## src/rtl/pipe_adder.sv

```systemverilog
// Pipelined two's-complement adder/subtractor: WIDTH bits split into STAGES
// slices, one slice per clock, carry registered between slices.
module pipe_adder #(
   parameter int WIDTH  = 32,
   parameter int STAGES = 4
) (
   input  logic             clk,
   input  logic             rst_n,
   input  logic             in_valid,
   output logic             in_ready,
   input  logic [WIDTH-1:0] a,
   input  logic [WIDTH-1:0] b,
   input  logic             c_in,
   input  logic             sub,
   output logic             out_valid,
   input  logic             out_ready,
   output logic [WIDTH-1:0] sum,
   output logic             c_out,
   output logic             ovf
);

   localparam int C = WIDTH / STAGES;
   localparam int L = STAGES - 1;

   logic [WIDTH-1:0]  a_q   [STAGES];
   logic [WIDTH-1:0]  b_q   [STAGES];
   logic [WIDTH-1:0]  s_q   [STAGES];
   logic [STAGES-1:0] v_q;
   logic [STAGES-1:0] cy_q;
   logic              cm_q;

   logic [WIDTH-1:0]  a_src [STAGES];
   logic [WIDTH-1:0]  b_src [STAGES];
   logic [WIDTH-1:0]  s_src [STAGES];
   logic [WIDTH-1:0]  s_nxt [STAGES];
   logic [C:0]        slice [STAGES];
   logic [STAGES-1:0] v_src;
   logic [STAGES-1:0] c_src;
   logic [STAGES-1:0] cy_nxt;
   logic              cm_nxt;
   logic              stall;

   // A full output register with no taker freezes the entire pipe, bubbles included.
   assign stall    = v_q[L] & ~out_ready;
   assign in_ready = ~stall;

   for (genvar k = 0; k < STAGES; k++) begin : g_stage
      if (k == 0) begin : g_head
         // Subtraction is folded in at capture so every slice is a plain add.
         assign a_src[k] = a;
         assign b_src[k] = sub ? ~b : b;
         assign c_src[k] = sub ? 1'b1 : c_in;
         assign s_src[k] = '0;
         assign v_src[k] = in_valid;
      end else begin : g_body
         assign a_src[k] = a_q[k-1];
         assign b_src[k] = b_q[k-1];
         assign c_src[k] = cy_q[k-1];
         assign s_src[k] = s_q[k-1];
         assign v_src[k] = v_q[k-1];
      end

      assign slice[k] = {1'b0, a_src[k][k*C +: C]}
                      + {1'b0, b_src[k][k*C +: C]}
                      + {{C{1'b0}}, c_src[k]};

      // Bits at and above slice k of s_src are always zero, so OR merges the new slice.
      assign s_nxt[k]  = s_src[k] | (WIDTH'(slice[k][C-1:0]) << (k*C));
      assign cy_nxt[k] = slice[k][C];
   end

   // Carry into the MSB recovered from the MSB sum bit: s = a ^ b ^ cin.
   assign cm_nxt = a_src[L][WIDTH-1] ^ b_src[L][WIDTH-1] ^ s_nxt[L][WIDTH-1];

   always_ff @(posedge clk or negedge rst_n) begin
      if (!rst_n) begin
         a_q  <= '{default: '0};
         b_q  <= '{default: '0};
         s_q  <= '{default: '0};
         v_q  <= '0;
         cy_q <= '0;
         cm_q <= 1'b0;
      end else if (!stall) begin
         a_q  <= a_src;
         b_q  <= b_src;
         s_q  <= s_nxt;
         v_q  <= v_src;
         cy_q <= cy_nxt;
         cm_q <= cm_nxt;
      end
   end

   assign out_valid = v_q[L];
   assign sum       = s_q[L];
   assign c_out     = cy_q[L];
   assign ovf       = cm_q ^ cy_q[L];

endmodule

```

## config.mk

```make
export PLATFORM = asap7
export DESIGN_NAME = pipe_adder
export DESIGN_NICKNAME = d
export VERILOG_FILES = /design/src/rtl/pipe_adder.sv
export SDC_FILE = /design/constraint.sdc
export NUM_CORES = 1
export LEC_CHECK = 0
export ABC_CLOCK_PERIOD_IN_PS = 420
export BUFFER_PORTS_ARGS = -buffer_cell BUFx4_ASAP7_75t_R
export CORE_UTILIZATION = 54
export CORNER = TC
export CTS_BUF_LIST = BUFx4_ASAP7_75t_R BUFx8_ASAP7_75t_R BUFx16f_ASAP7_75t_R
export DETAILED_ROUTE_END_ITERATION = 6
export PLACE_DENSITY = 0.84
export SYNTH_ARGS = -nofsm -noshare
export SYNTH_HDL_FRONTEND = slang
export SYNTH_SLANG_ARGS = --single-unit
```

## constraint.sdc

```tcl
# times in ps, capacitances in fF
create_clock -name clk -period 420 [get_ports clk]
set_input_delay 42 -clock clk [delete_from_list [all_inputs] [get_ports clk]]
set_output_delay 42 -clock clk [all_outputs]
set_load 1 [all_outputs]
```

=== Word-level counts from Yosys, hierarchy flattened ===
Cells that the tools add are included.

* $add $sub $neg: 8
* Multiplexer cells: 2
* Bitwise gates (word level): 10

{| class="wikitable"
|+ Operators with widths
! operator !! count
|-
| adder 8 x 8 -> 9 bit || 4
|-
| adder 9 x 1 -> 9 bit || 4
|-
| two-way mux 32 bit || 1
|-
| NOT 32 bit || 1
|-
| bitwise OR 32 x 24 -> 32 bit || 1
|-
| bitwise OR 32 bit || 1
|-
| bitwise OR 8 x 16 -> 16 bit || 1
|-
| XOR 1 bit || 3
|-
| NOT 1 bit || 2
|-
| AND 1 bit || 1
|-
| two-way mux 1 bit || 1
|}

* Flip-flop bits (word level): 305
* Bits of input ports: 70
* Output and inout port bits: 36

=== Longest topological paths before layout ===
Gate-level depths: netlist (run 1).

* Word-level depth: 4
* Mapped depth: 12

=== Worst setup path after synthesis (run 1) ===
OpenSTA, ideal clock, no wires.

* Path type: in2reg
* Start point: input sub
* End point: register s_q[102] in the netlist's numbering
* Library setup time: 20.6 ps
* Arrival: 400.2 ps
* Required time: 399.4 ps
* Path slack: -0.9 ps
* Cell stages on the path: 11
* Path through: BUFx6f -> BUFx2 -> BUFx2 -> XNOR2x2 -> FAx1 -> FAx1 -> OA211x2 -> NOR2x1 -> OA211x2 -> OA211x2 -> AO221x2

* Cells in the longest elaborated chain, start to end: 3

{| class="wikitable"
|+ RTL lines
! element !! RTL line !! source
|-
| from (decl) || 14 || <nowiki>input logic sub,</nowiki>
|-
| two-way mux 32 bit || 51 || <nowiki>assign b_src[k] = sub ? ~b : b;</nowiki>
|-
| adder 8 x 8 -> 9 bit || 64 || <nowiki>+ {1'b0, b_src[k][k*C +: C]}</nowiki>
|-
| adder 9 x 1 -> 9 bit * || 65 || <nowiki>+ {{C{1'b0}}, c_src[k]};</nowiki>
|-
| to (signal assigned) || 86 || <nowiki>s_q <= s_nxt;</nowiki>
|-
| to (decl) || 27 || <nowiki>logic [WIDTH-1:0] s_q [STAGES];</nowiki>
|}

Mark *: on every way between the ends. The rest lies on a longest branch, timed or not.
A chain may end at the register's enable or synchronous reset.

=== Worst setup path after layout (run 1) ===
* Start point: register b_q[56] in the netlist's numbering
* End point: register s_q, in the netlist sum[31]

* Cells in the longest elaborated chain, start to end: 3

{| class="wikitable"
|+ RTL lines
! element !! RTL line !! source
|-
| from (decl) || 26 || <nowiki>logic [WIDTH-1:0] b_q [STAGES];</nowiki>
|-
| from (signal assigned) || 85 || <nowiki>b_q <= b_src;</nowiki>
|-
| adder 8 x 8 -> 9 bit || 64 ||
|-
| adder 9 x 1 -> 9 bit || 65 ||
|-
| bitwise OR 32 bit || 68 || <nowiki>assign s_nxt[k] = s_src[k] | (WIDTH'(slice[k][C-1:0]) << (k*C));</nowiki>
|}

No other way between the ends.

==> summary.txt, run 1 <==
Outcome = complete, but fails checks
Failing checks = negative hold slack
Critical Path Start = b_q[56]
GRT Overall Usage = 0.0922
Crit path setup slack, layout = 19.7 ps
Drt drc = 0
Die width = 18.0 µm
Quantity of I/O buffers inserted on ports = 105
Critical path endpoint category = flip-flop
Largest net degree at the start of global routing = 120
Sequential power share = 0.378
Crit Path Class = flip-flop to flip-flop
Sink Count = 185
Starting Density = 0.552
Routed WL per cell = 1.70 µm
Core area = 249 µm²
Setup violations, final = 0
CP arrival = 488 ps
Int Pwr = 1810 µW
Register area share after synthesis = 0.509
Combinational fraction of design power = 0.421
Max-Cap Viols = 0
Net switching power = 916 µW
CTS Buf Count = 17
Number of inserted diodes = 0
Reg2reg start = b_q[56]
Post-synth top flop = DFFASRHQNx1
Vias per inst = 6.30
Top post-synthesis cells by area = DFFASRHQNx1 (51%), AOI21x1 (5.9%), XOR2x2 (5.5%)
Synth Area per Inst = 0.160 µm²
Asr flop ratio synth = 1.00
Startpoint types = flip-flop
Layout area overhead = 28.0%
Multi-input logic area = 60.2 µm²
Synth cell count leaders = DFFASRHQNx1 (185), AND2x2 (78), INVx1 (78)
Die area = 323 µm²
Synth Register Bits = 185
Dpl ws = 25.2 ps
Vias in the first global route = 8402
LEAKAGE = 0.119 µW
Peak VDD IR = 7.19 mV
Setup TNS = 0 ps
Initial DRC Count = 262
Hold crit path type = primary input to asynchronous set/reset pin
First-pass GRT wire length = 3970 µm
Worst-Skew Late Latency = 111 ps
Power share of the clock group = 0.201
Crit share post-route = 0.953
CTS max path bufs = 2
Grt ovf = 0
Max FO, Critical Path = 2
Register Area = 70.1 µm²
Synth warnings = 1
Fin Hold WS = -1.15 ps
Final slew viol count = 0
Final nets = 1351
PwrDens = 15500 nW/µm²
CTS tree = built
Setup repair bufs after CTS = 0
Synth cell types = 31
CTS Hold Bufs = 127
Post-route minimum period = 400 ps
Clk_skew = 10.7 ps
FP Rows = 58
Sw Share = 0.336
Slew HR = 0.282
Gpl congestion = 0.546
Final hold violation count = 3
Synth area leader = DFFASRHQNx1
Post-DRT Antenna Nets = 0
Cell Area, Synth = 138 µm²
Share of cells above drive strength 1 = 0.429
Filler cells = 1082
Core Util, Final = 0.706
Worst Path Required = 507 ps
Mapped Cells = 861
Total Wirelength = 2370 µm
F_max = 2500 MHz
Worst slew pin tran = 230 ps
Clk slew on worst S/H paths = 22 ps
Via count = 8815
Die Ht = 18.0 µm
Clock Tree Root = BUFx4
Synth top area share = 0.509
Ports = 106
RSZ-0062 raised after global routing = false
H-tree levels = 4
Hpwl dp = 1520 µm
TritonRoute pass-1 iters = 4
Count leader, synth = DFFASRHQNx1
## state kept, by name (all words and copies together) (netlist names)
signal	flops
a_q	48
b_q	48
cm_q	1
cy_q	4
s_q	48
sum	32
v_q	4
## critical path: stages (launching register included)
cell and delay (ps):
DFFASRHQNx1 57, INVx1 22, FAx1 25, INVx1 18
FAx1 28, INVx1 22, FAx1 29, MAJx2 36
MAJx2 31, MAJx2 29, MAJx2 31, XNOR2x2 30
OA21x2 20
## kinds of logic after synthesis
logic type               Yosys count  synth area share
adder cells (fa/ha/maj)           40            0.0440
buffers and inverters            127            0.0534
flip-flops                       185             0.509
other                              1          0.000318
AO/OA/AOI/OAI                    223             0.173
XOR/XNOR                          73            0.0851
AND/OR/NAND/NOR                  212             0.135
## power groups by stage
| stage | sequential (µW) | combinational, µW | clock (µW) |
|---|---|---|---|
| finish | 1030 | 1150 | 549 |
| global route | 1050 | 1200 | 569 |
| CTS | 1030 | 1150 | 551 |
| detailed placement | 1040 | 1100 | 0 |
| global placement | 1040 | 1090 | 0 |
| floorplan | 1020 | 923 | 0 |
## cell usage in the layout, fill, tap and decap left out, drive strengths merged
cell type	count
OA211	10
INV	87
CKINVDC	7
AO221	8
MAJ	29
OR2	4
OA222	1
OA22	2
OAI21	3
AO21	60
AND2	78
XNOR2	26
FA	11
AOI211	1
NAND2	64
AOI21	70
TIEHI	185
DFFASRHQN	185
AOI22	2
NOR2	54
XOR2	47
BUF	271
OA21	65
OR3	6
OAI22	1
AND3	5
AND4	1
## final timing paths
path / to / slack [ps] / cells past startpoint
min in group clk: s_q[97] / 5 / 4
max in group asynchronous: a_q[83] / 338 / 5
hold / removal: b_q[120] / -1 / 5
setup reg to reg: sum[31] / 20 / 12
setup / recovery: sum[31] / 20 / 12
hold reg to reg: v_q[3] / 47 / 1
## metal layers
metal	track usage	wire length (µm)
M7	0	0
M6	0	0
M5	0.0224	58
M4	0.0251	197
M3	0.192	1270
M2	0.213	845
## through the flow
stage	cell area (µm²)	total power, µW	std cells
after floorplan	146	1940	1045
after global placement	158	2130	1236
after detailed placement	158	2150	1236
after CTS	176	2730	1395
after global routing	176	2820	1399
final	176	2730	1399
## cell type report
type	count	area share
Tap cell	116	0.0192
Inverter	79	0.0204
Multi-Input combinational cell	548	0.342
Sequential cell	185	0.398
Timing Repair Buffer	254	0.127
Clock buffer	17	0.0297
Clock inverter	15	0.0182
Tie cell	185	0.0459
No activity file was read; power rests on OpenSTA's default activity.
==> run 2, diff against run 1 <==
--- a/config.mk
+++ b/config.mk
@@ -7,11 +7,12 @@
 export LEC_CHECK = 0
 export ABC_CLOCK_PERIOD_IN_PS = 420
 export BUFFER_PORTS_ARGS = -buffer_cell BUFx4_ASAP7_75t_R
+export CORE_MARGIN = 1
 export CORE_UTILIZATION = 54
 export CORNER = TC
 export CTS_BUF_LIST = BUFx4_ASAP7_75t_R BUFx8_ASAP7_75t_R BUFx16f_ASAP7_75t_R
 export DETAILED_ROUTE_END_ITERATION = 6
-export PLACE_DENSITY = 0.84
+export PLACE_DENSITY_LB_ADDON = 0.15
 export SYNTH_ARGS = -nofsm -noshare
 export SYNTH_HDL_FRONTEND = slang
 export SYNTH_SLANG_ARGS = --single-unit
==> run 2 against run 1 <==
The run now ends clean. Worst setup slack worse by 0.97 ps. Critical path depth did not move. Worst hold slack gained 2.8 ps. Sequential cell count unchanged. Cell count decreased by 0.29%. Die area is the same. Combinational power about the same. Largest cell class unchanged.
==> summary.txt, run 2 (synthesized netlist as in run 1, its figures left out) <==
Initial DRC Count = 259 (was 262)
Drt drc = 0 (unchanged)
Sw Share = 0.333 (was 0.336)
Int Pwr = 1810 µW (about the same)
Clock Tree Root = BUFx4 (unchanged)
Crit share post-route = 0.955 (was 0.953)
Post-DRT Antenna Nets = 0 (unchanged)
Commonest cells after routing, fill and taps aside = DFFASRHQNx1 (185), TIEHIx1 (185), BUFx2 (129) (was DFFASRHQNx1 (185), TIEHIx1 (185), BUFx2 (130))
H-tree levels = 4 (unchanged)
Net switching power = 905 µW (was 916 µW)
Fin Hold WS = 1.61 ps (was -1.15 ps)
Max FO, Critical Path = 3 (was 2)
Critical path endpoint category = flip-flop (unchanged)
Total Wirelength = 2230 µm (was 2370 µm)
Worst-Skew Late Latency = 109 ps (was 111 ps)
Hpwl dp = 1460 µm (was 1520 µm)
Grt ovf = 0 (unchanged)
Critical Path Stages = 12 (unchanged)
Outcome = finished, final reports clean (was complete, but fails checks)
GRT Overall Usage = 0.0904 (was 0.0922)
Number of inserted diodes = 0 (unchanged)
CP Cell Sequence = INVx1, FAx1, INVx1, FAx1, INVx1, FAx1, MAJx2, MAJx2, MAJx2, MAJx2, XNOR2x2, OA21x2 (unchanged)
CP max stage cell = DFFASRHQNx1 (unchanged)
Layout area overhead = 27.8% (was 28.0%)
Vias in the first global route = 8641 (was 8402)
WP buf/inv = 3 (unchanged)
Reg2reg start = cy_q[2] (was b_q[56])
Filler cells = 1233 (was 1082)
PwrDens = 15500 nW/µm² (about the same)
Die Ht = 18.0 µm (unchanged)
Final nets = 1347 (was 1351)
RSZ-0062 raised after global routing = false (unchanged)
F_max = 2490 MHz (was 2500 MHz)
TritonRoute pass-1 iters = 4 (unchanged)
Biggest regs = a_q x48, b_q x48, s_q x48 (unchanged)
Final Instance Area = 176 µm² (about the same)
CTS tree = built (unchanged)
Register Area = 70.1 µm² (unchanged)
Core Util, Final = 0.706 (about the same)
CP dominant cell by count = MAJx2 (unchanged)
LEAKAGE = 0.119 µW (about the same)
FP Rows = 58 (unchanged)
R2r worst-path depth = 12 (unchanged)
Worst slew pin tran = 182 ps (was 230 ps)
CP arrival = 486 ps (was 488 ps)
Sink Count = 185 (unchanged)
Multi-input logic area = 60.2 µm² (unchanged)
Hold crit path type = primary input to asynchronous set/reset pin (unchanged)
Post-DP Area = 158 µm² (about the same)
Starting Density = 0.552 (unchanged)
Routed WL per cell = 1.60 µm (was 1.70 µm)
Gpl congestion = 0.523 (was 0.546)
Max-Cap Viols = 0 (unchanged)
Slew HR = 0.431 (was 0.282)
Sequential power share = 0.378 (about the same)
Final slew viol count = 0 (unchanged)
Core area = 249 µm² (unchanged)
Setup TNS = 0 ps (unchanged)
Die area = 323 µm² (unchanged)
Via count = 8589 (was 8815)
Post-route minimum period = 401 ps (was 400 ps)
First-pass GRT wire length = 3920 µm (was 3970 µm)
Clk slew on worst S/H paths = 18 ps (was 22 ps)
Power share of the clock group = 0.205 (was 0.201)
Ports = 106 (unchanged)
Crit Path Class = flip-flop to flip-flop (unchanged)
Crit path max-delay family = adder cells (unchanged)
Combinational fraction of design power = 0.417 (was 0.421)
Max incr delay on CP = 65 ps (was 57 ps)
CTS max path bufs = 2 (unchanged)
Critical Path Start = cy_q[2] (was b_q[56])
Final hold violation count = 0 (was 3)
Die width = 18.0 µm (unchanged)
Worst Path Required = 505 ps (was 507 ps)
Startpoint types = flip-flop (unchanged)
Vias per inst = 6.16 (was 6.30)
Quantity of I/O buffers inserted on ports = 105 (unchanged)
Peak VDD IR = 6.51 mV (was 7.19 mV)
CTS Buf Count = 17 (unchanged)
Clk_skew = 7.88 ps (was 10.7 ps)
Largest net degree at the start of global routing = 120 (unchanged)
Setup violations, final = 0 (unchanged)
Share of cells above drive strength 1 = 0.427 (was 0.429)
run 2: cell count changes in the layout (fill, tap and decap cells not counted):
cell | previous run | this run
CKINVDCx6p67 | 3 | 2
INVx2 | 1 | 0
INVx6 | 1 | 2
CKINVDCx10 | 1 | 2
CKINVDCx8 | 1 | 3
INVx5 | 3 | 2
BUFx2 | 130 | 129
BUFx3 | 12 | 7
INVx8 | 3 | 4
BUFx6f | 5 | 8
BUFx10 | 1 | 0
CKINVDCx5p33 | 2 | 0
run 2: repair_timing:
item | CTS | global route
hold buffers | 125 | 5
endpoints found under the hold margin | 129 | 5
setup buffers | 0 | 0
endpoints found under the setup margin | 0 | 1
run 2: power groups by stage:
stage	Combinational, µW	Clock, µW	Sequential [µW]
3_5_place_dp	1100	0	1040
5_1_grt	1190	581	1040
6_report	1130	558	1030
2_1_floorplan	923	0	1020
3_3_place_gp	1090	0	1040
4_1_cts	1140	564	1030
run 2: worst min-delay path, stage by stage:
cell	delay (ps)
BUFx2	13
BUFx2	15
BUFx2	16
BUFx5	22
BUFx8	36
run 2: metrics by stage:
stage          worst slack [ps]  std cells  power, µW
2_1_floorplan             0.682       1045       1940
3_3_place_gp               32.0       1233       2130
3_5_place_dp               27.8       1233       2140
4_1_cts                    18.2       1390       2730
5_1_grt                    8.16       1395       2820
6_report                   18.7       1395       2720
run 2: area by class of cell:
| cell class | instances | share of cell area |
|---|---|---|
| inverters | 79 | 0.0205 |
| well taps | 116 | 0.0192 |
| clock inverters | 15 | 0.0187 |
| flip-flops and latches | 185 | 0.398 |
| tie cells | 185 | 0.0460 |
| repair buffers | 250 | 0.125 |
| clock buffers | 17 | 0.0297 |
| multi-input cells | 548 | 0.342 |
run 2: worst paths after layout:
check / to / slack (ps)
max: sum[31] / 19
max in group asynchronous: s_q[53] / 339
min in group clk: cy_q[0] / 5
min reg2reg: v_q[3] / 50
min: s_q[39] / 2
max reg2reg: sum[31] / 19
run 2: per-layer routing:
| metal | wire [µm] | vias to the layer above | GRT usage |
|---|---|---|---|
| M1 | - | 3367 | - |
| M6 | 0 | 0 | 0 |
| M7 | 0 | - | 0 |
| M2 | 827 | 4818 | 0.205 |
| M4 | 158 | 76 | 0.0249 |
| M3 | 1180 | 328 | 0.191 |
| M5 | 62 | 0 | 0.0221 |
==> run 3, diff against run 2 <==
--- a/config.mk
+++ b/config.mk
@@ -7,12 +7,13 @@
 export LEC_CHECK = 0
 export ABC_CLOCK_PERIOD_IN_PS = 420
 export BUFFER_PORTS_ARGS = -buffer_cell BUFx4_ASAP7_75t_R
-export CORE_MARGIN = 1
+export CORE_MARGIN = 1.2
 export CORE_UTILIZATION = 54
 export CORNER = TC
 export CTS_BUF_LIST = BUFx4_ASAP7_75t_R BUFx8_ASAP7_75t_R BUFx16f_ASAP7_75t_R
 export DETAILED_ROUTE_END_ITERATION = 6
 export PLACE_DENSITY_LB_ADDON = 0.15
+export RECOVER_POWER = 25
 export SYNTH_ARGS = -nofsm -noshare
 export SYNTH_HDL_FRONTEND = slang
 export SYNTH_SLANG_ARGS = --single-unit
==> run 3 against run 2 <==
The run now ends with max-slew violations unresolved. Worst setup slack improved by 1.2 ps. Sequential cell count is the same. Sequential share of layout area up 0.37 points. Via count increased by 0.99%. Die area grew 4.5%. Design area decreased by 0.91%. Worst hold slack better by 2.1 ps. Fmax up 0.29%. Cell count shrank 0.50%. Count of clock-buffer cells in the layout grew 1. First-iteration DRC count down 17%. Clock power shrank 3%.
==> summary.txt, run 3 (synthesized netlist as in run 1, its figures left out) <==
Crit share post-route = 0.953 (was 0.955)
Biggest regs = a_q x48, b_q x48, s_q x48 (unchanged)
Routed WL per cell = 1.64 µm (was 1.60 µm)
Final Instance Area = 174 µm² (was 176 µm²)
Quantity of I/O buffers inserted on ports = 105 (unchanged)
Crit path setup slack, layout = 19.9 ps (was 18.7 ps)
Worst Path Required = 503 ps (was 505 ps)
Vias per inst = 6.25 (was 6.16)
Worst slew pin tran = 448 ps (was 182 ps)
LEAKAGE = 0.118 µW (was 0.119 µW)
Grt ovf = 0 (unchanged)
CTS max path bufs = 2 (unchanged)
CTS Hold Bufs = 118 (was 125)
Critical Path Start = cy_q[2] (unchanged)
Setup TNS = 0 ps (unchanged)
Hpwl dp = 1520 µm (was 1460 µm)
Total Wirelength = 2270 µm (was 2230 µm)
Post-DRT Antenna Nets = 0 (unchanged)
First-pass GRT wire length = 3910 µm (was 3920 µm)
Critical path endpoint category = flip-flop (unchanged)
Gpl congestion = 0.542 (was 0.523)
Via count = 8674 (was 8589)
Starting Density = 0.554 (was 0.552)
CTS tree = built (unchanged)
Final hold violation count = 0 (unchanged)
Peak VDD IR = 7.79 mV (was 6.51 mV)
Max FO, Critical Path = 3 (unchanged)
Number of inserted diodes = 0 (unchanged)
Sink Count = 185 (unchanged)
Worst-Skew Late Latency = 109 ps (about the same)
H-tree levels = 4 (unchanged)
Die Ht = 18.4 µm (was 18.0 µm)
Final slew viol count = 90 (was 0)
Setup crit end = sum[31] (unchanged)
Filler cells = 1204 (was 1233)
Die width = 18.4 µm (was 18.0 µm)
Startpoint types = flip-flop (unchanged)
Die area = 337 µm² (was 323 µm²)
Vias in the first global route = 8368 (was 8641)
F_max = 2500 MHz (was 2490 MHz)
Post-DP Area = 158 µm² (about the same)
FP Rows = 58 (unchanged)
PwrDens = 15500 nW/µm² (about the same)
GRT Overall Usage = 0.0850 (was 0.0904)
Final Power = 2710 µW (was 2720 µW)
Share of cells above drive strength 1 = 0.424 (was 0.427)
Setup violations, final = 0 (unchanged)
RSZ-0062 raised after global routing = false (unchanged)
Dpl ws = 26.2 ps (was 27.8 ps)
Commonest cells after routing, fill and taps aside = DFFASRHQNx1 (185), TIEHIx1 (185), BUFx2 (127) (was DFFASRHQNx1 (185), TIEHIx1 (185), BUFx2 (129))
Clk_skew = 8.41 ps (was 7.88 ps)
Hold crit path type = primary input to flip-flop (was primary input to asynchronous set/reset pin)
Initial DRC Count = 215 (was 259)
Slew HR = -0.401 (was 0.431)
TritonRoute pass-1 iters = 4 (unchanged)
Clk slew on worst S/H paths = 18 ps (about the same)
Worst R2R End = sum[31] (unchanged)
Layout area overhead = 26.7% (was 27.8%)
Reg2reg setup slack = 20 ps (was 19 ps)
Drt drc = 0 (unchanged)
Max-Cap Viols = 0 (unchanged)
Ports = 106 (unchanged)
Post-route minimum period = 400 ps (was 401 ps)
Crit Path Class = flip-flop to flip-flop (unchanged)
Failing checks = max-slew violations
Setup repair bufs after CTS = 0 (unchanged)
CP arrival = 483 ps (was 486 ps)
Outcome = complete, but fails checks (was finished, final reports clean)
Core area = 249 µm² (about the same)
Reg2reg start = cy_q[2] (unchanged)
Largest net degree at the start of global routing = 120 (unchanged)
Fin Hold WS = 3.67 ps (was 1.61 ps)
CTS Buf Count = 17 (unchanged)
Clock Tree Root = BUFx4 (unchanged)
Final nets = 1340 (was 1347)
R2r worst-path depth = 12 (unchanged)
==> run 3: cell count changes in the layout (fill, tap and decap cells not counted), moves of 2 or more <==
cell / before / now
BUFx10: 0 / 2
BUFx2: 129 / 127
CKINVDCx10: 2 / 0
BUFx6f: 8 / 4
CKINVDCx8: 3 / 0
INVx4: 1 / 3
==> run 3: cell type report <==
type | count | area, µm² | area share
tie cells | 185 | 8.09 | 0.0464
repair buffers | 243 | 21.4 | 0.123
inverters | 79 | 3.60 | 0.0206
clock buffers | 18 | 5.41 | 0.0310
multi-input cells | 548 | 60.2 | 0.345
clock inverters | 14 | 2.23 | 0.0128
flip-flops and latches | 185 | 70.1 | 0.402
well taps | 116 | 3.38 | 0.0194
==> run 3: how the worst min path moves through the flow <==
stage	cells after the start	endpoint	slack (ps)	startpoint
6_report	4	b_q[111]	4	b[15]
5_1_grt	4	b_q[116]	0.3	b[20]
4_1_cts	4	b_q[107]	0.2	b[11]
3_5_place_dp	1	v_q[3]	56	v_q[2]
3_3_place_gp	1	v_q[3]	56	v_q[2]
2_1_floorplan	0	a_q[104]	21	rst_n
==> run 3: report_power, final <==
part | internal [µW] | switching, µW | leakage [µW]
clock network | 300 | 239 | 0.0106
logic | 661 | 475 | 0.0732
registers | 856 | 175 | 0.0338
==> run 3: per-stage QoR <==
step,instances,utilization
floorplan,1045,-
global placement,1233,0.636
detailed placement,1233,0.636
CTS,1383,0.702
global route,1388,0.702
finish,1388,0.702
==> run 3: layer usage <==
| metal | vias to the layer above | share of wire | wire [µm] | track usage |
|---|---|---|---|---|
| M2 | 4895 | 0.38 | 864 | 0.194 |
| M1 | 3355 | - | - | - |
| M4 | 67 | 0.069 | 157 | 0.0184 |
| M6 | 0 | 0 | 0 | 0 |
| M5 | 0 | 0.030 | 67 | 0.0238 |
| M3 | 357 | 0.52 | 1180 | 0.179 |
| M7 | - | 0 | 0 | 0 |
==> run 3: critical path, stage by stage, from the launching register on <==
cell and delay (ps):
DFFASRHQNx1 66, INVx1 19, FAx1 20, INVx1 18, FAx1 27, INVx1 21
FAx1 29, MAJx2 36, MAJx2 31, MAJx2 29, MAJx2 31, XNOR2x2 30
OA21x2 20
